--- config.mk ---
export PLATFORM = ihp-sg13g2
export DESIGN_NAME = flappy_draw_engine
export DESIGN_NICKNAME = d
export VERILOG_FILES = /design/src/rtl/flappy_draw_engine.sv
export SDC_FILE = /design/constraint.sdc
export NUM_CORES = 1
export LEC_CHECK = 0
export BUFFER_PORTS_ARGS = -buffer_cell sg13g2_buf_4
export CAP_MARGIN = 5
export CORE_ASPECT_RATIO = 0.8
export CORE_MARGIN = 24
export CORE_UTILIZATION = 48
export CTS_CLUSTER_SIZE = 6
export DETAILED_ROUTE_END_ITERATION = 16
export GPL_TIMING_DRIVEN = 0
export HOLD_SLACK_MARGIN = 0.15
export PLACE_DENSITY = 0.69
export SLEW_MARGIN = 15
export SYNTH_ARGS = -nofsm -noshare
export SYNTH_HDL_FRONTEND = slang
export SYNTH_SLANG_ARGS = --single-unit
--- constraint.sdc ---
create_clock -name clk -period 2.4 [get_ports clk]
set_input_delay 0.36 -clock clk [delete_from_list [all_inputs] [get_ports clk]]
set_output_delay 0.36 -clock clk [all_outputs]
set_load 0.02 [all_outputs]
--- src/rtl/flappy_draw_engine.sv ---
// Rectangle sweep engine: paints the bird sprite or one wall column (with its
// fly-through gap) pixel by pixel into the VGA adapter, then pulses done.
module flappy_draw_engine #(
    parameter int          SCREEN_W    = 160,
    parameter int          SCREEN_H    = 120,
    parameter int          BIRD_W      = 4,
    parameter int          BIRD_H      = 4,
    parameter int          WALL_W      = 8,
    parameter int          GAP_H       = 30,
    parameter logic [2:0]  BIRD_COLOUR = 3'b110,
    parameter logic [2:0]  WALL_COLOUR = 3'b010,
    parameter logic [2:0]  BG_COLOUR   = 3'b000
) (
    input  logic       clk,
    input  logic       resetn,
    input  logic       req,
    input  logic       sel,
    input  logic       erase,
    input  logic [7:0] obj_x,
    input  logic [6:0] obj_y,
    input  logic [6:0] gap_y,
    output logic       busy,
    output logic       done,
    output logic [7:0] x,
    output logic [6:0] y,
    output logic [2:0] colour,
    output logic       plot
);

    localparam int CXW = $clog2(WALL_W + 1);
    localparam int CYW = $clog2(SCREEN_H + 1);

    typedef enum logic [1:0] {IDLE, LOAD, DRAW, DONE} state_t;

    state_t         state, state_nx;
    logic           l_sel, l_erase;
    logic [7:0]     l_x;
    logic [6:0]     l_y, l_gap, base;
    logic [CXW-1:0] w, cx;
    logic [CYW-1:0] h, cy;

    logic [8:0]     px;
    logic [7:0]     py, gap_hi;
    logic           in_gap, vis, last;
    logic [2:0]     pix_col;

    always_comb begin
        px      = {1'b0, l_x} + 9'(cx);
        py      = {1'b0, base} + 8'(cy);
        gap_hi  = {1'b0, l_gap} + 8'(GAP_H);
        in_gap  = !l_sel && (py >= {1'b0, l_gap}) && (py < gap_hi);
        vis     = (px < 9'(SCREEN_W)) && (py < 8'(SCREEN_H)) && !in_gap;
        last    = (cx == w - 1'b1) && (cy == h - 1'b1);
        pix_col = l_erase ? BG_COLOUR : (l_sel ? BIRD_COLOUR : WALL_COLOUR);
    end

    always_ff @(posedge clk or negedge resetn) begin
        if (!resetn) state <= IDLE;
        else         state <= state_nx;
    end

    always_comb begin
        state_nx = state;
        case (state)
            IDLE:    if (req) state_nx = LOAD;
            LOAD:    state_nx = DRAW;
            DRAW:    if (last) state_nx = DONE;
            DONE:    state_nx = IDLE;
            default: state_nx = IDLE;
        endcase
    end

    // busy and done are registered so that busy spans the done cycle and a
    // held req is re-accepted on the edge that closes it.
    always_ff @(posedge clk or negedge resetn) begin
        if (!resetn) begin
            l_sel   <= 1'b0;
            l_erase <= 1'b0;
            l_x     <= '0;
            l_y     <= '0;
            l_gap   <= '0;
            base    <= '0;
            w       <= '0;
            h       <= '0;
            cx      <= '0;
            cy      <= '0;
            busy    <= 1'b0;
            done    <= 1'b0;
            plot    <= 1'b0;
            x       <= '0;
            y       <= '0;
            colour  <= '0;
        end else begin
            case (state)
                IDLE: begin
                    done <= 1'b0;
                    busy <= req;
                    if (req) begin
                        l_sel   <= sel;
                        l_erase <= erase;
                        l_x     <= obj_x;
                        l_y     <= obj_y;
                        l_gap   <= gap_y;
                        cx      <= '0;
                        cy      <= '0;
                    end
                end
                LOAD: begin
                    if (l_sel) begin
                        w    <= CXW'(BIRD_W);
                        h    <= CYW'(BIRD_H);
                        base <= l_y;
                    end else begin
                        w    <= CXW'(WALL_W);
                        h    <= CYW'(SCREEN_H);
                        base <= '0;
                    end
                end
                DRAW: begin
                    plot <= vis;
                    if (vis) begin
                        x      <= px[7:0];
                        y      <= py[6:0];
                        colour <= pix_col;
                    end
                    if (cx == w - 1'b1) begin
                        cx <= '0;
                        cy <= cy + 1'b1;
                    end else begin
                        cx <= cx + 1'b1;
                    end
                end
                DONE: begin
                    plot <= 1'b0;
                    done <= 1'b1;
                end
                default: ;
            endcase
        end
    end

endmodule

--- ihp-sg13g2_excerpts/config.mk ---
# From ihp-sg13g2/config.mk (excerpt)
# A value set with ?= is a default, which the design's own settings replace.
export DONT_USE_CELLS += \
sg13g2_lgcp_1 \
sg13g2_sighold \
sg13g2_slgcp_1 \
sg13g2_dfrbp_2
export IO_PLACER_V ?= Metal2
export IO_PLACER_H ?= Metal3
export MIN_ROUTING_LAYER    ?= Metal2
export MAX_ROUTING_LAYER    ?= Metal5
--- ihp-sg13g2_excerpts/tech.lef ---
# From ihp-sg13g2/lef/sg13g2_tech.lef (excerpt)
LAYER Metal1
  TYPE ROUTING ;
  DIRECTION HORIZONTAL ;
  PITCH 0.42 ;
  WIDTH 0.16 ;
END Metal1
LAYER Metal2
  TYPE ROUTING ;
  DIRECTION VERTICAL ;
  PITCH 0.48 ;
  WIDTH 0.20 ;
END Metal2
LAYER Metal3
  TYPE ROUTING ;
  DIRECTION HORIZONTAL ;
  PITCH 0.42 ;
  WIDTH 0.20 ;
END Metal3
LAYER Metal4
  TYPE ROUTING ;
  DIRECTION VERTICAL ;
  PITCH 0.48 ;
  WIDTH 0.20 ;
END Metal4
LAYER Metal5
  TYPE ROUTING ;
  DIRECTION HORIZONTAL ;
  PITCH 0.42 ;
  WIDTH 0.20 ;
END Metal5
# From ihp-sg13g2/lef/sg13g2_stdcell.lef (excerpt)
SITE CoreSite
  CLASS CORE ;
  SIZE 0.48 BY 3.78 ;
END CoreSite
--- ihp-sg13g2_excerpts/setRC.tcl ---
# From ihp-sg13g2/setRC.tcl (excerpt)
# Resistance in kohm and capacitance in pF, per um of wire. Final timing uses extracted values instead.
set_layer_rc -layer Metal2 -resistance 2.53519E-03 -capacitance 1.69121E-04
set_layer_rc -layer Metal3 -resistance 1.54329E-03 -capacitance 1.82832E-04
set_layer_rc -layer Metal4 -resistance 6.31424E-04 -capacitance 1.66454E-04
set_layer_rc -layer Metal5 -resistance 6.84051E-04 -capacitance 8.57431E-05
set_wire_rc -signal -resistance 2.07259E-03 -capacitance 1.73072E-04
set_wire_rc -clock -resistance 2.48603E-03 -capacitance 1.44812E-04
--- ihp-sg13g2_excerpts/cells.lib ---
/* Parts of the Liberty data used for synthesis and timing (excerpt, values as in the source).
   Cells: for some kinds of gate, the type with the most total area after synthesis (run 1). It also
   covers part of the worst setup path after synthesis (run 1). Some of that path's arcs have their
   delay table, in full. Other cells, attributes and tables are omitted. */
/* ihp-sg13g2/lib/sg13g2_stdcell_typ_1p20V_25C.lib */
library (sg13g2_stdcell_typ_1p20V_25C) {
  delay_model : table_lookup;
  capacitive_load_unit (1,pf);
  leakage_power_unit : "1pW";
  time_unit : "1ns";
  voltage_unit : "1V";
  nom_temperature : 25;
  nom_voltage : 1.2;
  operating_conditions (sg13g2_stdcell_typ_1p20V_25C) {
    process : 1;
    temperature : 25;
    voltage : 1.2;
  }
  lu_table_template (TIMING_DELAY_7x7ds1) {
    variable_1 : input_net_transition;
    variable_2 : total_output_net_capacitance;
  }
  cell (sg13g2_a21oi_1) {
    area : 9.072;
    pin (Y) {
      direction : "output";
      function : "!((A1*A2)+B1)";
      timing () {
        related_pin : "A1";
        timing_sense : negative_unate;
        timing_type : combinational;
        cell_fall (TIMING_DELAY_7x7ds1) {
          index_1 ("0.0186, 0.0966, 0.174, 0.3294, 0.6408, 1.263, 2.5074");
          index_2 ("0.001, 0.0234, 0.039, 0.0648, 0.108, 0.18, 0.3");
          values ( \
            "0.0394872, 0.134277, 0.198303, 0.303911, 0.480465, 0.77393, 1.26324", \
            "0.0686326, 0.176287, 0.240891, 0.346468, 0.522885, 0.816986, 1.30587", \
            "0.0868663, 0.213236, 0.281434, 0.38842, 0.564757, 0.85844, 1.34795", \
            "0.112125, 0.271752, 0.351187, 0.467424, 0.647851, 0.941855, 1.43065", \
            "0.147382, 0.359059, 0.459309, 0.598676, 0.801644, 1.10879, 1.59943", \
            "0.194549, 0.483526, 0.615471, 0.796653, 1.04631, 1.40214, 1.92879", \
            "0.256659, 0.649864, 0.832757, 1.07519, 1.40579, 1.85542, 2.48437" \
          );
        }
      }
    }
    pin (A1) {
      direction : "input";
      capacitance : 0.00301392;
      rise_capacitance : 0.00298592;
      fall_capacitance : 0.00304192;
    }
    pin (A2) {
      direction : "input";
      capacitance : 0.00304949;
      rise_capacitance : 0.00309582;
      fall_capacitance : 0.00300316;
    }
    pin (B1) {
      direction : "input";
      capacitance : 0.00287829;
      rise_capacitance : 0.0029488;
      fall_capacitance : 0.00280779;
    }
  }
  cell (sg13g2_buf_16) {
    area : 45.36;
    pin (X) {
      direction : "output";
      function : "A";
      timing () {
        related_pin : "A";
        timing_sense : positive_unate;
        timing_type : combinational;
        cell_rise (TIMING_DELAY_7x7ds1) {
          index_1 ("0.0186, 0.0966, 0.174, 0.3294, 0.6408, 1.263, 2.5074");
          index_2 ("0.001, 0.3744, 0.624, 1.0368, 1.728, 2.88, 4.8");
          values ( \
            "0.0559696, 0.129942, 0.174003, 0.246122, 0.366899, 0.567565, 0.901839", \
            "0.09361, 0.168776, 0.212744, 0.284899, 0.405533, 0.606663, 0.940961", \
            "0.118026, 0.195208, 0.238981, 0.311206, 0.431669, 0.632459, 0.966917", \
            "0.153532, 0.234971, 0.278392, 0.350112, 0.470125, 0.670778, 1.00496", \
            "0.20233, 0.294003, 0.336776, 0.408536, 0.527923, 0.72739, 1.06152", \
            "0.267844, 0.375442, 0.419163, 0.490642, 0.60992, 0.808407, 1.14129", \
            "0.357741, 0.487835, 0.534002, 0.609052, 0.728364, 0.926306, 1.25873" \
          );
        }
      }
    }
    pin (A) {
      direction : "input";
      capacitance : 0.0170499;
      rise_capacitance : 0.0173358;
      fall_capacitance : 0.016764;
    }
  }
  cell (sg13g2_dfrbpq_1) {
    area : 48.9888;
    cell_leakage_power : 510.516;
    pin (Q) {
      direction : "output";
      function : "IQ";
    }
    pin (CLK) {
      direction : "input";
      capacitance : 0.00276968;
      rise_capacitance : 0.00296935;
      fall_capacitance : 0.00253673;
    }
    pin (D) {
      direction : "input";
      capacitance : 0.00141962;
      rise_capacitance : 0.00140953;
      fall_capacitance : 0.00142972;
    }
    pin (RESET_B) {
      direction : "input";
      capacitance : 0.00508666;
      rise_capacitance : 0.00509659;
      fall_capacitance : 0.00507838;
    }
    ff (IQ,IQN) {
      clear : "RESET_B'";
      clocked_on : "CLK";
      next_state : "D";
    }
  }
  cell (sg13g2_mux2_1) {
    area : 18.144;
    cell_leakage_power : 246.339;
    pin (X) {
      direction : "output";
      function : "(!S*A0)+(S*A1)";
    }
    pin (A0) {
      direction : "input";
      capacitance : 0.00278055;
      rise_capacitance : 0.00282301;
      fall_capacitance : 0.00273808;
    }
    pin (A1) {
      direction : "input";
      capacitance : 0.00288461;
      rise_capacitance : 0.0029269;
      fall_capacitance : 0.00284232;
    }
    pin (S) {
      direction : "input";
      capacitance : 0.00505031;
      rise_capacitance : 0.00509659;
      fall_capacitance : 0.00500403;
    }
  }
  cell (sg13g2_nand2_1) {
    area : 7.2576;
    cell_leakage_power : 81.2456;
    pin (Y) {
      direction : "output";
      function : "!(A*B)";
    }
    pin (A) {
      direction : "input";
      capacitance : 0.00288593;
      rise_capacitance : 0.00292764;
      fall_capacitance : 0.00284422;
    }
    pin (B) {
      direction : "input";
      capacitance : 0.00297812;
      rise_capacitance : 0.00309603;
      fall_capacitance : 0.0028602;
    }
  }
  cell (sg13g2_nand3b_1) {
    area : 12.7008;
    pin (Y) {
      direction : "output";
      function : "!(!A_N*B*C)";
      timing () {
        related_pin : "B";
        timing_sense : negative_unate;
        timing_type : combinational;
        cell_fall (TIMING_DELAY_7x7ds1) {
          index_1 ("0.0186, 0.0966, 0.174, 0.3294, 0.6408, 1.263, 2.5074");
          index_2 ("0.001, 0.0234, 0.039, 0.0648, 0.108, 0.18, 0.3");
          values ( \
            "0.0562315, 0.19242, 0.285745, 0.439816, 0.697499, 1.12695, 1.84265", \
            "0.0810279, 0.225939, 0.319727, 0.47418, 0.73225, 1.16213, 1.87851", \
            "0.0980159, 0.25704, 0.352557, 0.507577, 0.765987, 1.19567, 1.91296", \
            "0.121287, 0.31072, 0.413477, 0.572987, 0.832639, 1.26295, 1.97972", \
            "0.153734, 0.397579, 0.516569, 0.692803, 0.964421, 1.39853, 2.11516", \
            "0.200712, 0.527741, 0.677613, 0.888549, 1.195, 1.65775, 2.38904", \
            "0.271947, 0.712413, 0.913553, 1.18291, 1.56147, 2.09513, 2.89043" \
          );
        }
      }
    }
    pin (A_N) {
      direction : "input";
      capacitance : 0.00222256;
      rise_capacitance : 0.00225252;
      fall_capacitance : 0.00219259;
    }
    pin (B) {
      direction : "input";
      capacitance : 0.00297309;
      rise_capacitance : 0.00307879;
      fall_capacitance : 0.00286738;
    }
    pin (C) {
      direction : "input";
      capacitance : 0.00298984;
      rise_capacitance : 0.00311115;
      fall_capacitance : 0.00286853;
    }
  }
  cell (sg13g2_o21ai_1) {
    area : 9.072;
    cell_leakage_power : 126.64;
    pin (Y) {
      direction : "output";
      function : "!((A1+A2)*B1)";
    }
    pin (A1) {
      direction : "input";
      capacitance : 0.00337155;
      rise_capacitance : 0.00346418;
      fall_capacitance : 0.00327892;
    }
    pin (A2) {
      direction : "input";
      capacitance : 0.0033406;
      rise_capacitance : 0.00352754;
      fall_capacitance : 0.00315366;
    }
    pin (B1) {
      direction : "input";
      capacitance : 0.00320963;
      rise_capacitance : 0.00329962;
      fall_capacitance : 0.00311964;
    }
  }
  cell (sg13g2_xnor2_1) {
    area : 14.5152;
    cell_leakage_power : 194.767;
    pin (Y) {
      direction : "output";
      function : "!(A^B)";
    }
    pin (A) {
      direction : "input";
      capacitance : 0.00562179;
      rise_capacitance : 0.00565498;
      fall_capacitance : 0.0055886;
    }
    pin (B) {
      direction : "input";
      capacitance : 0.00508831;
      rise_capacitance : 0.00510961;
      fall_capacitance : 0.00506701;
    }
  }
}
# [After elaboration in Yosys (flattened, before gate mapping)]
# Cells that the tools add are included.
[op_classes] n_addsub=7 n_lt_le_gt_ge=4 n_eq_ne=8 mux=16 n_reduce_logical=16
[ops] operator="two-way mux 7 bit" count=4
[ops] operator="one-hot mux 7 bit (2 select lines)" count=1
[ops] operator="two-way mux 4 bit" count=3
[ops] operator="adder 8 x 4 -> 9 bit" count=1
[ops] operator="less-than comparator 9 x 8 -> 1 bit (second input constant)" count=1
[ops] operator="adder 7 x 5 -> 8 bit (second input constant)" count=1
[ops] operator="adder 7 x 7 -> 8 bit" count=1
[ops] operator="greater-or-equal comparator 8 x 7 -> 1 bit" count=1
[ops] operator="less-than comparator 8 x 7 -> 1 bit (second input constant)" count=1
[ops] operator="less-than comparator 8 bit" count=1
[ops] operator="one-hot mux 2 bit (4 select lines)" count=1
[ops] operator="one-hot mux 4 bit (2 select lines)" count=1
[ops] operator="AND reduction 2 bit" count=4
[ops] operator="adder 7 x 1 -> 7 bit (second input constant)" count=1
[ops] operator="== test 7 bit" count=1
[ops] operator="subtractor 7 x 1 -> 7 bit (second input constant)" count=1
[ops] operator="two-way mux 3 bit" count=2
[ops] operator="inequality test 2 bit (second input constant)" count=3
[ops] operator="nonzero test 2 bit" count=3
[ops] operator="logical AND 1 bit" count=5
[ops] operator="adder 4 x 1 -> 4 bit (second input constant)" count=1
[ops] operator="== test 2 bit (second input constant)" count=2
[ops] operator="== test 4 bit" count=1
[ops] operator="two-way mux 2 bit" count=2
[ops] operator="6 further kinds" count=8
[totals] regBits=76 inputBits=27 out_inout_bits=21 word_cells=68

# [Depth between registers and ports, before layout]
# Gate-level depths: netlist (run 1).
[logic_depth] depth_word=7 mapped_depth=13 mapped_depth_nobuf=10

# [Least setup slack after synthesis (run 1)]
# OpenSTA, ideal clock, no wires.
[synth_timing] kind="register to register" start="register cy[0]" end="register y[5]" setup_time_ps=123 t_arrival_ps=1747 required_time_ps=2277 setup_slack_ps=530 path_stages_with_launch=14 n_path_buf=3 period_less_slack_ps=1870 cell_sequence="dfrbpq_1 > buf_8 > a22oi_1 > o21ai_1 > a21o_1 > a21oi_2 > xor2_1 > a21oi_1 > nor3_2 > nand3b_1 > a221oi_1 > buf_8 > buf_16 > mux2_1"
[synth_between] elab_chain_len=7 word_cells_on_any_way=10
[synth_rtl] element="start, declared" line="40" text="logic [CYW-1:0] h, cy;"
[synth_rtl] element="start signal, assigned" line="128" text="cy <= cy + 1'b1;"
[synth_rtl] element="adder 7 x 7 -> 8 bit *" line="49" text="py = {1'b0, base} + 8'(cy);"
[synth_rtl] element="greater-or-equal comparator 8 x 7 -> 1 bit" line="51" text="in_gap = !l_sel && (py >= {1'b0, l_gap}) && (py < gap_hi);"
[synth_rtl] element="logical AND 1 bit (2 in series)" line="51"
[synth_rtl] element="logical NOT 1 bit" line="52" text="vis = (px < 9'(SCREEN_W)) && (py < 8'(SCREEN_H)) && !in_gap;"
[synth_rtl] element="logical AND 1 bit" line="52"
[synth_rtl] element="AND reduction 2 bit (no line)"
[synth_rtl] element="end signal, assigned" line="123" text="y <= py[6:0];"
[synth_rtl] element="end, declared" line="25" text="output logic [6:0] y,"
# Every way passes the cells marked *; elsewhere a longest branch is shown, timed or not.
# A chain may end at the register's enable or synchronous reset.

# [Worst setup path after layout (run 1)]
[layout_timing] start="register cy[1]" end="register x[6]"
[layout_between] elab_chain_len=7 word_cells_on_any_way=10
[layout_rtl] element="adder 7 x 7 -> 8 bit *" line="49"
[layout_rtl] element="greater-or-equal comparator 8 x 7 -> 1 bit" line="51"
[layout_rtl] element="logical AND 1 bit (2 in series)" line="51"
[layout_rtl] element="logical NOT 1 bit" line="52"
[layout_rtl] element="logical AND 1 bit *" line="52"
[layout_rtl] element="AND reduction 2 bit (no line) *"
[layout_rtl] element="end signal, assigned" line="122" text="x <= px[7:0];"
[layout_rtl] element="end, declared" line="24" text="output logic [7:0] x,"
# Marks and branches as above.

# [Cells and area after synthesis (run 1), for the excerpt's cell types]
[synth_cells_by_type] cell_type="dfrbpq_1" count=66 area_um2=3233.3
[synth_cells_by_type] cell_type="mux2_1" count=36 area_um2=653.2
[synth_cells_by_type] cell_type="o21ai_1" count=47 area_um2=426.4
[synth_cells_by_type] cell_type="nand2_1" count=46 area_um2=333.8
[synth_cells_by_type] cell_type="xnor2_1" count=21 area_um2=304.8
[synth_cells_by_type] cell_type="a21oi_1" count=19 area_um2=172.4
[synth_cells_by_type] cell_type="buf_16" count=1 area_um2=45.4
[synth_cells_by_type] cell_type="nand3b_1" count=3 area_um2=38.1
[synth_cells_by_type] cell_type="types not in the excerpt (24)" count=143 area_um2=1395.0
[synth_cells_by_type] cell_type="all cells" count=382 area_um2=6602.3

# [Worst setup path after synthesis (run 1), arc by arc]
# OpenSTA, ideal clock, no wires.
[synth_path_start] kind="register to register" launch_clk_at_ns=0.0000
[synth_path_arcs] cell_type="dfrbpq_1" pins="CLK->Q" edge_in_out="rise->fall" input_slew_ns=0.0000 load_cap_pF=0.0084 arc_delay_ns=0.1635
[synth_path_arcs] cell_type="buf_8" pins="A->X" edge_in_out="fall->fall" input_slew_ns=0.0358 load_cap_pF=0.0279 arc_delay_ns=0.0807
[synth_path_arcs] cell_type="a22oi_1" pins="B1->Y" edge_in_out="fall->rise" input_slew_ns=0.0265 load_cap_pF=0.0095 arc_delay_ns=0.1105
[synth_path_arcs] cell_type="o21ai_1" pins="A1->Y" edge_in_out="rise->fall" input_slew_ns=0.1191 load_cap_pF=0.0077 arc_delay_ns=0.1102
[synth_path_arcs] cell_type="a21o_1" pins="A2->X" edge_in_out="fall->fall" input_slew_ns=0.0739 load_cap_pF=0.0060 arc_delay_ns=0.1372
[synth_path_arcs] cell_type="a21oi_2" pins="A2->Y" edge_in_out="fall->rise" input_slew_ns=0.0366 load_cap_pF=0.0103 arc_delay_ns=0.0850
[synth_path_arcs] cell_type="xor2_1" pins="B->X" edge_in_out="rise->rise" input_slew_ns=0.0696 load_cap_pF=0.0219 arc_delay_ns=0.2166
[synth_path_arcs] cell_type="a21oi_1" pins="A1->Y" edge_in_out="rise->fall" input_slew_ns=0.2103 load_cap_pF=0.0058 arc_delay_ns=0.1212
[synth_path_arcs] cell_type="nor3_2" pins="B->Y" edge_in_out="fall->rise" input_slew_ns=0.0854 load_cap_pF=0.0031 arc_delay_ns=0.0952
[synth_path_arcs] cell_type="nand3b_1" pins="B->Y" edge_in_out="rise->fall" input_slew_ns=0.0665 load_cap_pF=0.0029 arc_delay_ns=0.0837
[synth_path_arcs] cell_type="a221oi_1" pins="B1->Y" edge_in_out="fall->rise" input_slew_ns=0.0568 load_cap_pF=0.0087 arc_delay_ns=0.1781
[synth_path_arcs] cell_type="buf_8" pins="A->X" edge_in_out="rise->rise" input_slew_ns=0.1774 load_cap_pF=0.0581 arc_delay_ns=0.1424
[synth_path_arcs] cell_type="buf_16" pins="A->X" edge_in_out="rise->rise" input_slew_ns=0.0482 load_cap_pF=0.0470 arc_delay_ns=0.0794
[synth_path_arcs] cell_type="mux2_1" pins="S->X" edge_in_out="rise->fall" input_slew_ns=0.0269 load_cap_pF=0.0014 arc_delay_ns=0.1434
[synth_path_end] t_arrival_ns=1.7471 required_time_ns=2.2773 setup_slack_ns=0.5302

==> results of run 1 <==
where the power goes:
group | switching [mW] | internal [mW]
registers | 0.269 | 2.16
logic | 1.00 | 1.18
clock network | 0.327 | 0.520
cells in the mapped netlist:
library cell	n
buf_1	10
dfrbpq_1	66
o21ai_1	47
buf_2	4
or2_1	4
a21oi_2	1
and2_1	4
and3_2	1
mux2_1	36
a22oi_1	8
xor2_1	12
buf_16	1
or3_1	1
a21oi_1	19
nand2_1	46
nand4_1	4
a21o_1	7
nor2_1	22
nand3b_1	3
mux2_2	1
nor4_1	1
inv_1	17
nand3_1	6
nand2b_1	10
nor2b_1	5
a221oi_1	3
nor3_2	1
buf_8	3
xnor2_1	21
tielo	1
and3_1	4
nor3_1	13
worst max-delay path, delay by kind of cell (launching register included):
family,cells,cell delay (ns)
xor+xnor,1,0.15
mux,1,0.16
compound gates,5,0.68
buf+inv,7,0.63
flops,1,0.19
simple gates,3,0.32
layout make-up:
cell class,instances,area [um2]
Sequential cell,66,3240
Buffer,18,225
Tie cell,1,7.26
Inverter,17,92.5
Timing Repair Buffer,96,1140
Clock inverter,14,76.2
Multi-Input combinational cell,280,3070
Clock buffer,17,392
Fill cell,701,5140
layer usage:
metal   global-route usage [%]  part of all wire [%]
Metal4                       0                   2.4
Metal3                    11.0                    47
Metal2                    15.4                    50
Metal5                       0                     0
sequential cells by signal, indices dropped and copies added, names as in the netlist:
register,flops
l_x,8
colour,2
x,8
l_gap,7
l_y,7
l_erase,1
plot,1
state,2
l_sel,1
busy,1
h,2
done,1
cx,4
base,7
y,7
cy,7
path summary, 6_finish.rpt:
path,to,depth (start not counted)
worst max-delay path,x[6]$_DFFE_PN0P_,17
worst min-delay path,l_gap[1]$_DFFE_PN0P_,3
worst max register to register,x[6]$_DFFE_PN0P_,17
worst min register to register,base[1]$_DFFE_PN0P_,2
max in group asynchronous,cx[1]$_DFFE_PN0P_,4
min in group asynchronous,l_sel$_DFFE_PN0P_,3
timing repair:
action | in CTS | in global routing
pin swaps | 8 | 11
cloned | 0 | 0
setup endpoints to repair | 17 | 17
gates resized for setup | 6 | 15
setup buffers | 15 | 7
hold endpoints to repair | 0 | 0
placed cells by master, fill, tap and decap left out, types with 4 or more instances in the layout:
| cell type | instances |
|---|---|
| nand2b_1 | 10 |
| nand4_1 | 4 |
| a21o_1 | 7 |
| buf_4 | 47 |
| and3_1 | 4 |
| inv_1 | 31 |
| nor3_1 | 13 |
| a22oi_1 | 8 |
| xor2_1 | 12 |
| or2_1 | 4 |
| mux2_1 | 36 |
| nand3_1 | 6 |
| buf_2 | 7 |
| buf_1 | 52 |
| a21oi_1 | 15 |
| nor2b_1 | 5 |
| xnor2_1 | 21 |
| nor2_1 | 22 |
| o21ai_1 | 47 |
| dfrbpq_1 | 65 |
| buf_8 | 23 |
| a21oi_2 | 5 |
| nand2_1 | 46 |
kinds of logic after synthesis:
logic type	after synthesis	share of synthesized area, %
DFF	66	49.0
buffers and inverters	35	4.81
muxes	37	10.2
and+or+nand+nor	125	16.0
other	1	0.110
AOI/OAI and AO/OA	85	12.6
xor gates and xnor gates	33	7.26
through the flow:
step	power, mW	setup TNS, ns	cells
final	5.46	0	509
after floorplan	3.78	0	382
after global placement	4.25	0	428
after detailed placement	4.37	-3.89	456
after global routing	5.79	0	509
after CTS	5.31	0	502
==> results.md, run 1 <==
- Outcome: finished, violations left
- Final instance area: slightly above 0.008 mm2
- Seq/Total Area, Yosys: about 49%
- Clock buffer depth: 2
- Pre-antenna DRT Iters: 4
- # nets final: 524
- Final Hold Fails: 0
- Vias in the first global route: 3184
- CTS tree: built
- Diodes inserted: 0
- Total gr overflow: 0
- Synth top area cells: dfrbpq_1 (49%), mux2_1 (9.9%), o21ai_1 (6.5%)
- Failing checks: max-fanout violations
- Initial DRC count: around 210
- Fin crit share: between 90% and 100%
- CP Capture Type: flop
- Metal2 wire length: about 6300 um
- Pre-CTS setup slack: -0.425 ns
- CP max stage delay: roughly 0.19 ns
- Worst vdd ir: between 0.007 and 0.008 V
- Register bit total from synthesis: 66
- Final worst path period need: approximately 2.2 ns
- Post-Syn Area: 0.00660 mm2
- CP Cell Sequence: buf_8 > buf_8 > a22oi_1 > o21ai_1 > and2_2 > xnor2_1 > buf_1 > nor2_1 > o21ai_1 > a22oi_1 > nand3b_1 > a221oi_1 > buf_8 > buf_16 > buf_16 > buf_8 > mux2_1
- Cell Pwr Density: 663 mW/mm2
- Max-fanout violation count: 1
- WL Metal3: between 5000 and 6000 um
- Worst min-delay path class: input port to flop
- Final slew viol count: 0
- Sink Count: 66
- Metal4 WL: 297 um
- Reg clk slew, reported paths: approximately 0.03 ns
- Worst-Skew Late Latency: 0.34 ns
- Worst path most repeated cell: buf_8
- DIE HEIGHT: between 150 and 200 um
- Number of max-cap violations: 0
- Num rows: 27
- Tap cells: 0
- WL final: roughly 13000 um
- # DRC: 0
- Slew Limit Headroom: 88.5%
- Fin util: 61.6%
- Largest net degree at the start of global routing: 17
- Leakage: 377 nW
- Worst endpoint required time: 2.62 ns
- Global-route wire length before repair: roughly 20000 um
- Core ar.: 0.0134 mm2
- Placed Area: about 0.0075 mm2
- Max H-tree Level: 4
- Die Area: 0.0274 mm2
- CP max-delay cell: dfrbpq_1
- Post-synth top area cell: dfrbpq_1
- CTS root buffer: buf_4
- Type of origin of the critical path: flop
- Fmax: 0.448 GHz
- Final WS setup: between 0.15 and 0.2 ns
- Placer congestion estimate: 0.465
- Synth warn: 1
- Worst-path maximum fanout: 8
- Detail Route Antenna Nets: 0
- Top Ports: 48
- Distinct cells, synth: 32
- Arr. time, crit path: roughly 2.5 ns
- Clock buffer count from CTS: 17
- Post-DP HPWL: 9480 um
- Initial antenna violation count: 0
- Vias: 3072
- Layout Skew: 0.00494 ns
- Initial Utilization: 49.4%
- Synth Instances: between 300 and 400
- Hold_buf cts: 0
- Origin of the critical flop-to-flop path: cy[1]$_DFFE_PN0P_
- PortBufs: between 40 and 50
- Syn_nets: 409
- Share of cells above drive strength 1: ~18%
- Min-delay src: gap_y[1]
- Setup violators final: 0
- Worst Setup Path Type: flop to flop
- Slew at the pin with the worst max-slew slack: between 0.2 and 0.3 ns
- Setup crit start: cy[1]$_DFFE_PN0P_
- All-Layer GR Usage: 6.51%
- Avg Cell Area, Syn: around 17 um2
- Area grow syn2layout: 24.8%
- Wire per inst: ~25 um
- RSZ-0062 raised after global routing: false
- Die Wd: 179 um
- Hold slack: approximately 0.18 ns
- Reg2Reg Setup Slack: between 0.15 and 0.2 ns
- Synth top area share: 49.0%
- Vias/cell: 6.04
No activity file was read; power rests on OpenSTA's default activity.
==> inputs of run 2 (changes only) <==
Settings changed: CORE_UTILIZATION 48 to 45, PLACE_DENSITY 0.69 to 0.66.
==> run 2 against run 1 <==
  * Cell area down 0.15%
  * Setup slack got worse by 0.0077 ns
  * Register-to-register slack barely moved
  * Routed wire length down 0.82%
  * Core utilization decreased by 4.2 points
  * Critical path depth rose by 1
  * The run still ends with max-fanout violations unresolved
  * Clock power rose by 0.5%
==> results.md, run 2 (synthesis results as in run 1) <==
- Clock buffer depth: 2 (unchanged)
- Final WS setup: 0.158 ns (-0.00773 ns)
- Max-fanout violation count: 1 (unchanged)
- Detail Route Antenna Nets: 0 (unchanged)
- Core ar.: 0.0143 mm2 (+7.1%)
- Reg clk slew, reported paths: 0.03 ns (about the same)
- PortBufs: 46 (unchanged)
- Tap cells: 0 (unchanged)
- Worst vdd ir: 0.0123 V (+59%)
- Wire per inst: 24.5 um (-0.24%)
- All-Layer GR Usage: 6.00% (-0.50 points)
- CTS root buffer: buf_4
- Slew at the pin with the worst max-slew slack: 0.300 ns (+0.0125 ns)
- CP Capture Type: flop
- Largest net degree at the start of global routing: 17 (unchanged)
- Area grow syn2layout: 24.6%
- Initial Utilization: 46.1% (-3.3 points)
- Worst min-delay path class: input port to flop
- Die Wd: 183 um (+2.4%)
- Vias in the first global route: 3081 (-3.2%)
- Leakage: 442 nW (+17%)
- Hold_buf cts: 0 (unchanged)
- Share of cells above drive strength 1: 16.6% (-1.1 points)
- Fmax: 0.446 GHz (-0.34%)
- Failing checks: max-fanout violations
- WL Metal3: 5910 um (+0.41%)
- Type of origin of the critical path: flop
- Initial DRC count: 174 (-17%)
- Number of max-cap violations: 0 (unchanged)
- # nets final: 521 (-0.57%)
- Final slew viol count: 0 (unchanged)
- Diodes inserted: 0 (unchanged)
- Layout Skew: 0.00790 ns (+0.00296 ns)
- Vias: 2945 (-4.1%)
- Worst Setup Path Type: flop to flop
- Pre-antenna DRT Iters: 4 (unchanged)
- Vias/cell: 5.82 (-3.6%)
- Total gr overflow: 0 (unchanged)
- Slew Limit Headroom: 88.0% (-0.50 points)
- Top Ports: 48 (unchanged)
- # DRC: 0 (unchanged)
- Clock buffer count from CTS: 17 (unchanged)
- Metal2 wire length: 6220 um (-1.5%)
- Sink Count: 66 (unchanged)
- Non-filler instance count after layout: 506 (-0.59%)
- Worst endpoint required time: 2.61 ns (about the same)
- Outcome: finished, violations left
- WL final: 12400 um (-0.82%)
- Biggest regs: l_x: 8 flops, x: 8 flops
- DIE HEIGHT: 156 um (+2.2%)
- Setup violators final: 0 (unchanged)
- Worst-path maximum fanout: 8 (unchanged)
- Commonest non-fill, non-tap cell in the layout: dfrbpq_1
- Worst-Skew Late Latency: 0.33 ns (about the same)
- Num rows: 28 (+3.7%)
- Post-DP HPWL: 9500 um (+0.26%)
- CTS tree: built
- Final worst path period need: 2.24 ns (+0.00773 ns)
- Final Hold Fails: 0 (unchanged)
- Global-route wire length before repair: 19400 um (-3.1%)
- Die Area: 0.0287 mm2 (+4.7%)
- Initial antenna violation count: 0 (unchanged)
- Fin crit share: 93.4% (+0.32 points)
- Metal4 WL: 265 um (-11%)
- Pre-CTS setup slack: -0.466 ns (-0.0410 ns)
- Max H-tree Level: 4 (unchanged)
- Placer congestion estimate: 0.500 (+7.6%)
- # fillers: 750 (+7.0%)
- Arr. time, crit path: 2.45 ns (about the same)
- Most frequent cells in the layout: dfrbpq_1 (65), buf_1 (49), buf_4 (48), o21ai_1 (47), nand2_1 (46)
- Placed cells: 456 (unchanged)
- Cell Pwr Density: 661 mW/mm2 (-0.32%)
## run 2: report_power, final
group / total [mW] / switching (mW) / internal [mW]
logic: 2.15 / 0.978 / 1.17
registers: 2.43 / 0.270 / 2.16
clock network: 0.851 / 0.331 / 0.519
## run 2: cell type report
class	instances	area (um2)	area share, %
Tie cell	1	7.26	0.0882
Multi-Input combinational cell	280	3040	37.0
Inverter	17	92.5	1.13
Clock inverter	14	76.2	0.927
Timing Repair Buffer	93	1150	14.0
Sequential cell	66	3240	39.3
Clock buffer	17	392	4.77
Buffer	18	225	2.74
## run 2: path summary, 6_finish.rpt
kind	start	to	slack, ns	depth (start not counted)
worst min-delay path	gap_y[1]	l_gap[1]$_DFFE_PN0P_	0.18	3
worst min register to register	l_y[4]$_DFFE_PN0P_	base[4]$_DFFE_PN0P_	0.30	2
worst max register to register	cy[2]$_DFFE_PN0P_	x[6]$_DFFE_PN0P_	0.16	18
worst max-delay path	cy[2]$_DFFE_PN0P_	x[6]$_DFFE_PN0P_	0.16	18
min in group asynchronous	resetn	x[3]$_DFFE_PN0P_	0.40	2
max in group asynchronous	resetn	l_x[0]$_DFFE_PN0P_	1.44	4
## run 2: worst max-delay path, stage by stage, from the launching register on
cell      delay [ns]
dfrbpq_1        0.17
buf_2           0.08
buf_1           0.16
nand2_1         0.10
o21ai_1         0.08
buf_1           0.10
and2_1          0.11
xnor2_1         0.12
buf_1           0.12
a21o_1          0.12
a21o_1          0.12
a21oi_1         0.09
o21ai_1         0.08
a221oi_1        0.20
buf_8           0.13
buf_16          0.07
buf_16          0.06
buf_16          0.07
mux2_1          0.15
## run 2: through the flow
stage | hold slack (ns) | TNS, ns | total power, mW | utilization (%) | instance area, um2
4_1_cts | 0.173 | 0 | 5.33 | 56.2 | 8060
3_5_place_dp | 0.291 | -4.65 | 4.38 | 52.2 | 7470
5_1_grt | 0.152 | -0.0529 | 5.77 | 57.4 | 8220
6_report | 0.184 | 0 | 5.43 | 57.4 | 8220
2_1_floorplan | 0.277 | 0 | 3.78 | - | 6600
3_3_place_gp | 0.287 | 0 | 4.26 | 50.7 | 7270
## run 2: timing repair
action / in CTS / in global routing
gates resized for setup: 7 / 10
pin swaps: 6 / 6
setup buffers: 12 / 7
endpoints found under the setup margin: 17 / 11
## run 2: layer usage
| layer | track usage, % | up-vias | share of wire, % |
|---|---|---|---|
| Metal1 | - | 1600 | - |
| Metal2 | 14.1 | 1314 | 50 |
| Metal3 | 10.3 | 31 | 48 |
| Metal4 | 0 | 0 | 2.1 |
| Metal5 | 0 | - | 0 |
